$ cat src/rtl/pixel_scanner.sv
// Raster scan coordinate generator: walks (x, y) over a PIXEL_W x PIXEL_H frame,
// honouring downstream stall, with optional back-to-back continuous frames.
module pixel_scanner #(
    parameter int unsigned PIXEL_W = 800,
    parameter int unsigned PIXEL_H = 600
) (
    input  logic       clk,
    input  logic       rst_n,
    input  logic       start,
    input  logic       continuous,
    input  logic       stall,
    output logic [9:0] pixel_x,
    output logic [9:0] pixel_y,
    output logic       pixel_valid,
    output logic       first_pixel,
    output logic       last_pixel,
    output logic       busy,
    output logic       frame_done,
    output logic [7:0] frame_count
);

    localparam logic [9:0] XLast = 10'(PIXEL_W - 1);
    localparam logic [9:0] YLast = 10'(PIXEL_H - 1);

    typedef enum logic [1:0] {
        StIdle,
        StScan,
        StDone
    } state_e;

    state_e     state_q, state_d;
    logic [9:0] x_q, x_d;
    logic [9:0] y_q, y_d;
    logic       valid_q, valid_d;
    logic [7:0] count_q, count_d;

    always_ff @(posedge clk or negedge rst_n) begin
        if (!rst_n) begin
            state_q <= StIdle;
            x_q     <= '0;
            y_q     <= '0;
            valid_q <= 1'b0;
            count_q <= '0;
        end else begin
            state_q <= state_d;
            x_q     <= x_d;
            y_q     <= y_d;
            valid_q <= valid_d;
            count_q <= count_d;
        end
    end

    always_comb begin
        state_d = state_q;
        x_d     = x_q;
        y_d     = y_q;
        valid_d = valid_q;
        count_d = count_q;
        unique case (state_q)
            StIdle: begin
                if (start) begin
                    state_d = StScan;
                    x_d     = '0;
                    y_d     = '0;
                    valid_d = 1'b1;
                end
            end
            StScan: begin
                // A stalled cycle leaves every register untouched so no coordinate is lost.
                if (!stall) begin
                    if (x_q != XLast) begin
                        x_d = x_q + 10'd1;
                    end else if (y_q != YLast) begin
                        x_d = '0;
                        y_d = y_q + 10'd1;
                    end else begin
                        state_d = StDone;
                        x_d     = '0;
                        y_d     = '0;
                        valid_d = 1'b0;
                        count_d = count_q + 8'd1;
                    end
                end
            end
            StDone: begin
                // Coordinates are already back at (0,0), so a continuous restart only re-arms valid.
                if (continuous) begin
                    state_d = StScan;
                    valid_d = 1'b1;
                end else begin
                    state_d = StIdle;
                end
            end
            default: begin
                state_d = StIdle;
            end
        endcase
    end

    assign pixel_x     = x_q;
    assign pixel_y     = y_q;
    assign pixel_valid = valid_q;
    assign first_pixel = valid_q && (x_q == 10'd0) && (y_q == 10'd0);
    assign last_pixel  = valid_q && (x_q == XLast) && (y_q == YLast);
    assign busy        = (state_q != StIdle);
    assign frame_done  = (state_q == StDone);
    assign frame_count = count_q;

endmodule

$ cat config.mk
export PLATFORM = ihp-sg13g2
export DESIGN_NAME = pixel_scanner
export DESIGN_NICKNAME = d
export VERILOG_FILES = /design/src/rtl/pixel_scanner.sv
export SDC_FILE = /design/constraint.sdc
export NUM_CORES = 1
export LEC_CHECK = 0
export BUFFER_PORTS_ARGS = -buffer_cell sg13g2_buf_2
export CAP_MARGIN = 0
export CORE_ASPECT_RATIO = 1.5
export CORE_UTILIZATION = 37
export DETAILED_ROUTE_END_ITERATION = 12
export HOLD_SLACK_MARGIN = 0.03
export PLACE_DENSITY = 0.59
export SYNTH_ARGS = -nofsm -noshare
export SYNTH_HDL_FRONTEND = slang
export SYNTH_SLANG_ARGS = --single-unit
$ cat constraint.sdc
create_clock -name clk -period 2.5 [get_ports clk]
set_input_delay 0.375 -clock clk [delete_from_list [all_inputs] [get_ports clk]]
set_output_delay 0.375 -clock clk [all_outputs]
set_load 0.005 [all_outputs]
==> impl_metrics.csv, run 1 <==
group,metric,value,unit
floorplan,start_util,38.72,%
power_and_ir_drop,p_leak,275.5,nW
floorplan,io_pins,38,
floorplan,die_h,145.1,um
setup_path,cp_slowest_stage_delay,0.32,ns
finish,diodes,0,
routing,post-route-drc-count,0,
sta,finalCritPeriodShare,67.66,%
routing,num_vias,1419,
power_and_ir_drop,swShare,19.56,%
setup_path,critPathKind,"flop to output port",
power_and_ir_drop,p_seq_share,66.4,%
sta,clock_skew,0.007831,ns
place,dp_hpwl,4525,um
run,maxCapViolations,0,
cts,cts_sinks,31,
routing,drtIter0Drc,148,
finish,nets,238,
synth,syn_area,2990,um^2
finish,fin_cells,232,
setup_path,path_cells,"nand3_1, nor4_2, nand2_1, nor2_1, buf_2",
synth,ys.flop_type,"dfrbpq_1",
finish,regArea,1519,um^2
floorplan,taps,0,
cts,clk_path_buf_depth,2,
setup_path,end_kind,"output port",
setup_path,r2r_setup_slack,0.93,ns
routing,finalWirelength,5874,um
synth,synth.most_common_cell,"dfrbpq_1",
setup_path,r2r-end,"pixel_y[7]",
finish,finalInstanceArea,3489,um^2
floorplan,rows,28,
power_and_ir_drop,power.internal,0.0009185,W
routing,via_per_inst,6.116,
power_and_ir_drop,power.total,0.001142,W
cts,htree_num_levels,3,
synth,synth_nets,185,
synth,synth_common_cells,"31 x dfrbpq_1, 18 x nor2_1, 18 x o21ai_1",
synth,yosysTopAreaCell,"dfrbpq_1",
min_path,worstHoldEndpoint,"frame_count[7]",
global_route,grt_max_degree,9,
place,finalWeightedCongestion,0.4858,
cts,cts_resized,0,
cts,cts_buffers,9,
setup_path,critPathLaunchType,"flop",
cts,cts_tree,"built",
sta,grt_setup_unrepaired,"no",
setup_path,arrival,1.32,ns
sta,setup-violations-final,0,
synth,synth_cell_types,27,
place,placed_cells,222,
setup_path,crit_cells,5,
synth,syn_inst,180,
floorplan,die_area,15730,um^2
setup_path,critPathMaxFanout,8,
finish,area_delta_synth_final,16.69,%
global_route,grt_antenna_before_repair,0,
setup_path,r2r_start,"pixel_x[0]",
global_route,overflow,0,
place,preCtsSetupSlack,0.9194,ns
sta,max_slew_margin,86.77,%
sta,max_slew.worst_pin.slew,0.3316,ns
synth,synth_area_leaders,"dfrbpq_1 51%, o21ai_1 5.5%, nor2_1 4.4%, xnor2_1 4.4%, nand3_1 3.9%",
power_and_ir_drop,vdd_drop_max,0.002261,V
routing,wl_per_cell,25.32,um
synth,synth_seq_cells,31,
run_status,outcome,"completed",
cts,postCtsSetupBuffers,0,
min_path,hp-class,"flop to flop",
cts,cts-root-buf,"buf_4",
global_route,first_global_vias,1458,
cts,cts.clk_slew.worst_paths,0.04,ns
place,place_area,3353,um^2
place,portBuffers,37,
sta,drv_fanout,0,
global_route,grt_use_total,5.541,%
power_and_ir_drop,combPwrFrac,11.6,%
finish,fillers,497,
min_path,whs_path_depth,1,
floorplan,coreArea,7722,um^2
power_and_ir_drop,clock_power_share,22.1,%
synth,yosys_warnings,1,
finish,multiInputGateArea,1388,um^2
cts,clk_latency,0.23,ns
setup_path,worst_ep_required_time,2.12,ns
setup_path,cp_top_family,"simple AND/OR/NAND/NOR gates",
synth,syn_area_per_cell,16.61,um^2
min_path,min_from,"frame_count[7]",
sta,min_period,1.691,ns
synth,synth_top_area_share,50.79,%
sta,max_freq,591.2,MHz
routing,dr.pass1.iters,4,
synth,synth-seq-area-share,50.79,%
power_and_ir_drop,p_sw,0.0002234,W
sta,final_hold_viol_count,0,
finish,drive_gt1_share,20.69,%
setup_path,cp_slowest_cell,"nor4_2",
setup_path,path_buf_inv,1,
setup_path,reg2regPathDepth,6,
cts,ctsHoldBuffers,0,
routing,antenna_left,0,
global_route,grt_pass1_wl,9417,um
power_and_ir_drop,pwr_density_cell,327.4,nW/um^2
sta,slew_viol_final,0,
sta,timing.setup.tns,0,ns
sta,timing.final.ws_setup,0.8086,ns
floorplan,die_w,108.4,um
power groups by stage:
stage / logic (W) / registers [W] / clock network (W)
3_3_place_gp: 0.000134 / 0.000767 / 0
2_1_floorplan: 0.0000747 / 0.000759 / 0
4_1_cts: 0.000134 / 0.000759 / 0.000259
6_report: 0.000132 / 0.000758 / 0.000252
3_5_place_dp: 0.000134 / 0.000766 / 0
5_1_grt: 0.000149 / 0.000766 / 0.000279
flip-flops by register name, indices dropped and copies added (netlist names):
signal,cells
frame_count,8
pixel_valid,1
pixel_x,10
pixel_y,10
state_q,2
worst register-to-register path: cells and delay by family (launching register included):
family,cells,stage delay (ns)
flops,1,0.26
buf+inv,1,0.18
simple gates,4,0.83
mux,1,0.18
through the flow:
stage	util, %	hold WS [ns]
after detailed placement	43.42	0.2802
after global placement	43.42	0.2732
after CTS	45.18	0.2953
after global routing	45.18	0.3080
final	45.18	0.2914
after floorplan	-	0.2680
placed cells by master (no fill, tap or decap):
| master | n |
|---|---|
| buf_1 | 10 |
| a21o_1 | 2 |
| nor4_2 | 1 |
| nor2_1 | 18 |
| or4_1 | 2 |
| nor4_1 | 5 |
| and3_1 | 1 |
| inv_1 | 8 |
| nand3b_1 | 1 |
| and4_1 | 2 |
| buf_2 | 37 |
| and3_2 | 1 |
| xor2_1 | 6 |
| or3_1 | 5 |
| and2_1 | 5 |
| nand3_1 | 13 |
| dfrbpq_1 | 31 |
| mux2_1 | 3 |
| nand4_1 | 8 |
| nor3_1 | 4 |
| buf_4 | 9 |
| a21oi_1 | 11 |
| nand2_1 | 14 |
| xnor2_1 | 9 |
| nor2b_1 | 2 |
| nand2b_1 | 6 |
| o21ai_1 | 18 |
cell families after synthesis:
kind of cell / share of synthesized area (%)
buffers and inverters: 2.791
muxes: 1.820
and+or+nand+nor: 27.67
DFF: 50.79
xor gates and xnor gates: 7.282
AOI/OAI and AO/OA: 9.648
layer usage:
metal	wire [um]	track usage, %	vias to the layer above	share of wire, %
Metal5	0	0	-	0
Metal4	45	0	0	0.77
Metal3	2621	8.398	12	45
Metal2	3206	14.60	644	55
Metal1	-	-	763	-
worst max-delay path by stage:
stage               startpoint         end  slack (ns)
finish              pixel_x[0]  last_pixel        0.81
global route        pixel_x[0]  last_pixel        0.63
CTS                 pixel_x[0]  last_pixel        0.80
detailed placement       stall  pixel_y[6]        0.92
global placement    pixel_x[5]  pixel_y[7]        0.96
floorplan                stall  pixel_x[7]        1.26
area by class of cell:
type                       instances  area share [%]
clock buffer                       9           3.744
clock inverter                     1          0.1560
inverter                           7           1.092
multi-input combinational        137           39.78
sequential                        31           43.53
timing repair buffer              47           11.70
No activity file was read; power rests on OpenSTA's default activity.
==> run 2, diff against run 1 <==
--- a/config.mk
+++ b/config.mk
@@ -11,7 +11,7 @@
 export CORE_UTILIZATION = 37
 export DETAILED_ROUTE_END_ITERATION = 12
 export HOLD_SLACK_MARGIN = 0.03
-export PLACE_DENSITY = 0.59
+export PLACE_DENSITY = 0.61
 export SYNTH_ARGS = -nofsm -noshare
 export SYNTH_HDL_FRONTEND = slang
 export SYNTH_SLANG_ARGS = --single-unit
==> constraint.sdc (replaced) <==
create_clock -name clk -period 1.44 [get_ports clk]
set_input_delay 0.216 -clock clk [delete_from_list [all_inputs] [get_ports clk]]
set_output_delay 0.216 -clock clk [all_outputs]
set_load 0.005 [all_outputs]
==> run 2 against run 1 <==
Net effect:
- critical path depth unchanged
- combinational power up 140%
- clock power up 72%
- via count up 6.5%
- register-to-register slack worse by 0.83 ns
- sequential power up 69%
- largest power group unchanged
- critical endpoint unchanged
==> impl_metrics.csv, run 2 (same netlist as run 1, synthesis figures left out) <==
group,metric,value,unit
finish,multiInputGateArea,1410,um^2
sta,holdWs,0.2109,ns
place,finalWeightedCongestion,0.4971,
power_and_ir_drop,vdd_drop_max,0.002608,V
routing,wl_per_cell,25.27,um
cts,cts_sinks,31,
routing,dr.pass1.iters,4,
power_and_ir_drop,pwr_density_cell,555.3,nW/um^2
power_and_ir_drop,p_leak,262.2,nW
floorplan,start_util,38.72,%
setup_path,arrival,1.14,ns
finish,finalInstanceArea,3656,um^2
finish,fillers,508,
setup_path,critPathMaxFanout,5,
setup_path,reg2regPathDepth,6,
sta,final_hold_viol_count,0,
routing,post-route-drc-count,0,
finish,regArea,1519,um^2
run,maxCapViolations,0,
setup_path,worst_ep_required_time,1.22,ns
global_route,grt_pass1_wl,10170,um
finish,nets,258,
finish,final_cell_mix,"37 x buf_2, 31 x dfrbpq_1, 30 x buf_1, 18 x nor2_1, 18 x o21ai_1",
floorplan,io_pins,38,
finish,diodes,0,
cts,cts-root-buf,"buf_4",
global_route,grt_use_total,5.955,%
floorplan,coreArea,7722,um^2
sta,clock_skew,0.004328,ns
sta,max_slew.worst_pin.slew,0.3627,ns
routing,via_per_inst,5.996,
sta,slew_viol_final,0,
place,place_area,3462,um^2
cts,clk_latency,0.22,ns
global_route,grt_max_degree,9,
cts,cts_buffers,9,
routing,drtIter0Drc,83,
setup_path,end_kind,"output port",
power_and_ir_drop,combPwrFrac,15.6,%
sta,min_period,1.353,ns
place,portBuffers,37,
routing,antenna_left,0,
sta,setup-violations-final,0,
power_and_ir_drop,p_sw,0.0004079,W
cts,cts.clk_slew.worst_paths,0.04,ns
power_and_ir_drop,power.internal,0.001622,W
sta,finalCritPeriodShare,93.98,%
routing,num_vias,1511,
setup_path,r2r_setup_slack,0.10,ns
power_and_ir_drop,clock_power_share,21.4,%
finish,area_delta_synth_final,22.27,%
sta,max_freq,738.9,MHz
floorplan,rows,28,
power_and_ir_drop,p_seq_share,63.1,%
sta,max_slew_margin,85.54,%
place,dp_hpwl,4950,um
run_status,outcome,"completed",
sta,drv_fanout,0,
routing,finalWirelength,6367,um
global_route,overflow,0,
floorplan,die_h,145.1,um
cts,htree_num_levels,3,
min_path,hp-class,"input pin to async pin",
sta,grt_setup_unrepaired,"yes",
setup_path,startpoint,"pixel_x[7]",
floorplan,die_area,15730,um^2
setup_path,critPathLaunchType,"flop",
setup_path,critPathKind,"flop to output port",
global_route,grt_antenna_before_repair,0,
power_and_ir_drop,swShare,20.09,%
finish,drive_gt1_share,20.24,%
finish,final_core_util,47.34,%
sta,timing.setup.tns,0,ns
cts,cts_tree,"built",
finish,layout_commonest_cell,"buf_2",
setup_path,r2r_start,"pixel_y[3]",
floorplan,taps,0,
cts,clk_path_buf_depth,2,
floorplan,die_w,108.4,um
power_and_ir_drop,power.total,0.002030,W
global_route,first_global_vias,1532,
[run 2: worst paths after layout]
kind                                  end
min in group clk               state_q[0]
max                            last_pixel
max reg2reg                frame_count[7]
max in group asynchronous     pixel_valid
min                            pixel_y[8]
min reg2reg                frame_count[7]
[run 2: timing repair]
item                                    CTS  global route
hold buffers                              0             0
hold endpoints to repair                  0             0
gates resized for setup                   0             3
setup buffers                             0             5
endpoints found under the setup margin    0             2
[run 2: critical path, stage by stage (launching register included)]
cell	delay [ns]
dfrbpq_1	0.21
or3_1	0.18
nor4_2	0.25
nand2_2	0.12
nor2_1	0.07
buf_2	0.09
[run 2: power groups by stage]
stage	Combinational (W)	Sequential [W]	Clock, W
after floorplan	0.000130	0.00132	0
after global placement	0.000309	0.00129	0
after detailed placement	0.000308	0.00129	0
after CTS	0.000310	0.00128	0.000446
after global routing	0.000358	0.00129	0.000484
final	0.000316	0.00128	0.000434
[run 2: area by class of cell]
cell class              instances  area share, %
repair buffers                 67          15.14
clock inverters                 1         0.1489
inverters                       7          1.042
flip-flops and latches         31          41.54
multi-input cells             137          38.56
clock buffers                   9          3.573
[run 2: metrics by stage]
stage	setup slack (ns)	instances
4_1_cts	0.01796	247
5_1_grt	-0.008688	252
3_5_place_dp	0.1620	237
6_report	0.08664	252
3_3_place_gp	0.1796	237
2_1_floorplan	0.2097	180
[run 2: per-layer routing]
layer | share of wire, % | GRT usage, % | vias up | wire [um]
Metal5 | 0 | 0 | - | 0
Metal3 | 39 | 8.376 | 28 | 2502
Metal2 | 58 | 16.58 | 676 | 3702
Metal1 | - | - | 807 | -
Metal4 | 2.5 | 0 | 0 | 161
==> run 3, diff against run 2 <==
--- a/config.mk
+++ b/config.mk
@@ -9,6 +9,7 @@
 export CAP_MARGIN = 0
 export CORE_ASPECT_RATIO = 1.5
 export CORE_UTILIZATION = 37
+export CTS_CLUSTER_SIZE = 8
 export DETAILED_ROUTE_END_ITERATION = 12
 export HOLD_SLACK_MARGIN = 0.03
 export PLACE_DENSITY = 0.61
==> constraint.sdc (replaced) <==
create_clock -name clk -period 1.44 [get_ports clk]
set_input_delay 0.216 -clock clk [delete_from_list [all_inputs] [get_ports clk]]
set_output_delay 0.216 -clock clk [all_outputs]
set_load 0.01 [all_outputs]
==> run 3 against run 2 <==
Net effect:
- global-route usage decreased by 0.11 points
- sequential share of layout area increased by 0.25 points
- critical endpoint unchanged
- combinational power increased by 2%
- wire length decreased by 1.4%
- clock power decreased by 1%
- critical path type unchanged
- largest power group unchanged
==> impl_metrics.csv, run 3 (same netlist as run 1, synthesis figures left out) <==
group,metric,value,unit
routing,finalWirelength,6278,um
sta,min_period,1.340,ns
routing,drtIter0Drc,103,
cts,cts_sinks,31,
cts,htree_num_levels,3,
setup_path,arrival,1.12,ns
floorplan,die_w,108.4,um
setup_path,r2r_setup_slack,0.12,ns
power_and_ir_drop,pwr_density_cell,559.0,nW/um^2
global_route,grt_max_degree,9,
place,place_area,3462,um^2
floorplan,taps,0,
sta,max_freq,746.1,MHz
sta,clock_skew,0.003679,ns
finish,layout_commonest_cell,"buf_2",
setup_path,critPathMaxFanout,5,
floorplan,io_pins,38,
finish,regArea,1519,um^2
routing,wl_per_cell,25.21,um
routing,num_vias,1521,
floorplan,coreArea,7722,um^2
cts,clk_path_buf_depth,2,
global_route,overflow,0,
min_path,hp-class,"input pin to async pin",
floorplan,start_util,38.72,%
place,preCtsSetupSlack,0.1593,ns
global_route,grt_antenna_before_repair,0,
setup_path,cp_slowest_cell,"or4_1",
cts,clk_latency,0.22,ns
floorplan,die_area,15730,um^2
sta,timing.setup.tns,0,ns
sta,timing.final.ws_setup,0.09970,ns
place,dp_hpwl,4960,um
finish,area_delta_synth_final,21.54,%
sta,setup-violations-final,0,
floorplan,die_h,145.1,um
run_status,outcome,"completed",
routing,post-route-drc-count,0,
setup_path,end_kind,"output port",
run,maxCapViolations,0,
global_route,top_usage_layer,"Metal2",
global_route,grt_use_total,5.845,%
global_route,grtUsagemetal3,7.728,%
power_and_ir_drop,vdd_drop_max,0.005339,V
global_route,grt_pass1_wl,9972,um
routing,antenna_left,0,
finish,diodes,0,
finish,finalInstanceArea,3634,um^2
routing,dr.pass1.iters,4,
routing,via_per_inst,6.108,
global_route,use_metal2,16.94,%
sta,grt_setup_unrepaired,"yes",
place,portBuffers,37,
setup_path,critPathLaunchType,"flop",
global_route,first_global_vias,1479,
setup_path,path_cells,"or4_1, nor3_2, nand2_2, nor2_1, buf_2",
finish,nets,255,
sta,slew_viol_final,0,
sta,drv_fanout,0,
finish,drive_gt1_share,20.48,%
cts,cts_tree,"built",
setup_path,worst_ep_required_time,1.22,ns
cts,cts.clk_slew.worst_paths,0.04,ns
sta,finalCritPeriodShare,93.08,%
finish,final_cell_mix,"37 x buf_2, 31 x dfrbpq_1, 27 x buf_1, 18 x nor2_1, 18 x o21ai_1",
finish,multiInputGateArea,1410,um^2
sta,max_slew_margin,85.50,%
cts,cts-root-buf,"buf_4",
floorplan,rows,28,
cts,ctsHoldBuffers,0,
sta,final_hold_viol_count,0,
power_and_ir_drop,p_leak,266.2,nW
cts,cts_buffers,9,
setup_path,cp_slowest_stage_delay,0.30,ns
place,finalWeightedCongestion,0.4988,
global_route,metal4_usage,0,%
finish,fillers,493,
sta,max_slew.worst_pin.slew,0.3637,ns
setup_path,critPathKind,"flop to output port",
## run 3: changes by cell type in the layout (fill, tap and decap cells not counted)
cell	change
buf_1	-3
## run 3: per-stage QoR
stage / instances / hold slack, ns / total power (W) / util [%]
after floorplan: 180 / 0.2856 / 0.001461 / -
after global placement: 237 / 0.2700 / 0.001615 / 44.83
after detailed placement: 237 / 0.2721 / 0.001616 / 44.83
after CTS: 247 / 0.1993 / 0.002050 / 46.59
after global routing: 249 / 0.1909 / 0.002134 / 47.06
final: 249 / 0.2075 / 0.002031 / 47.06
## run 3: cell type report
class | count | area share, %
Multi-Input combinational cell | 137 | 38.79
Timing Repair Buffer | 64 | 14.63
Clock buffer | 9 | 3.595
Clock inverter | 1 | 0.1498
Sequential cell | 31 | 41.79
Inverter | 7 | 1.048
## run 3: layer usage
layer	vias up	routed length [um]
Metal3	36	2449
Metal4	0	157
Metal1	802	-
Metal5	-	0
Metal2	683	3672
## run 3: final timing paths
check | depth (start not counted) | endpoint | start
setup reg to reg | 7 | pixel_y[2] | pixel_x[3]
hold reg to reg | 1 | frame_count[7] | frame_count[7]
hold / removal | 1 | pixel_y[8] | rst_n
setup / recovery | 5 | last_pixel | pixel_y[3]
max in group asynchronous | 2 | pixel_x[5] | rst_n
min in group clk | 3 | state_q[0] | stall
## run 3: what timing repair did
action	CTS	global route
endpoints found under the hold margin	0	0
gates resized for setup	0	3
setup buffers	0	2
endpoints found under the setup margin	0	2
## run 3: where the power goes
group | internal [W] | switching (W) | total [W]
Combinational | 0.000135 | 0.000188 | 0.000322
Clock | 0.000230 | 0.000199 | 0.000429
Sequential | 0.00125 | 0.0000265 | 0.00128
Total | 0.00162 | 0.000413 | 0.00203
## run 3: critical path: cells and delay by family (launching register included)
family        cells  cell delay [ns]
simple gates      4             0.59
flops             1             0.22
buf+inv           1             0.09
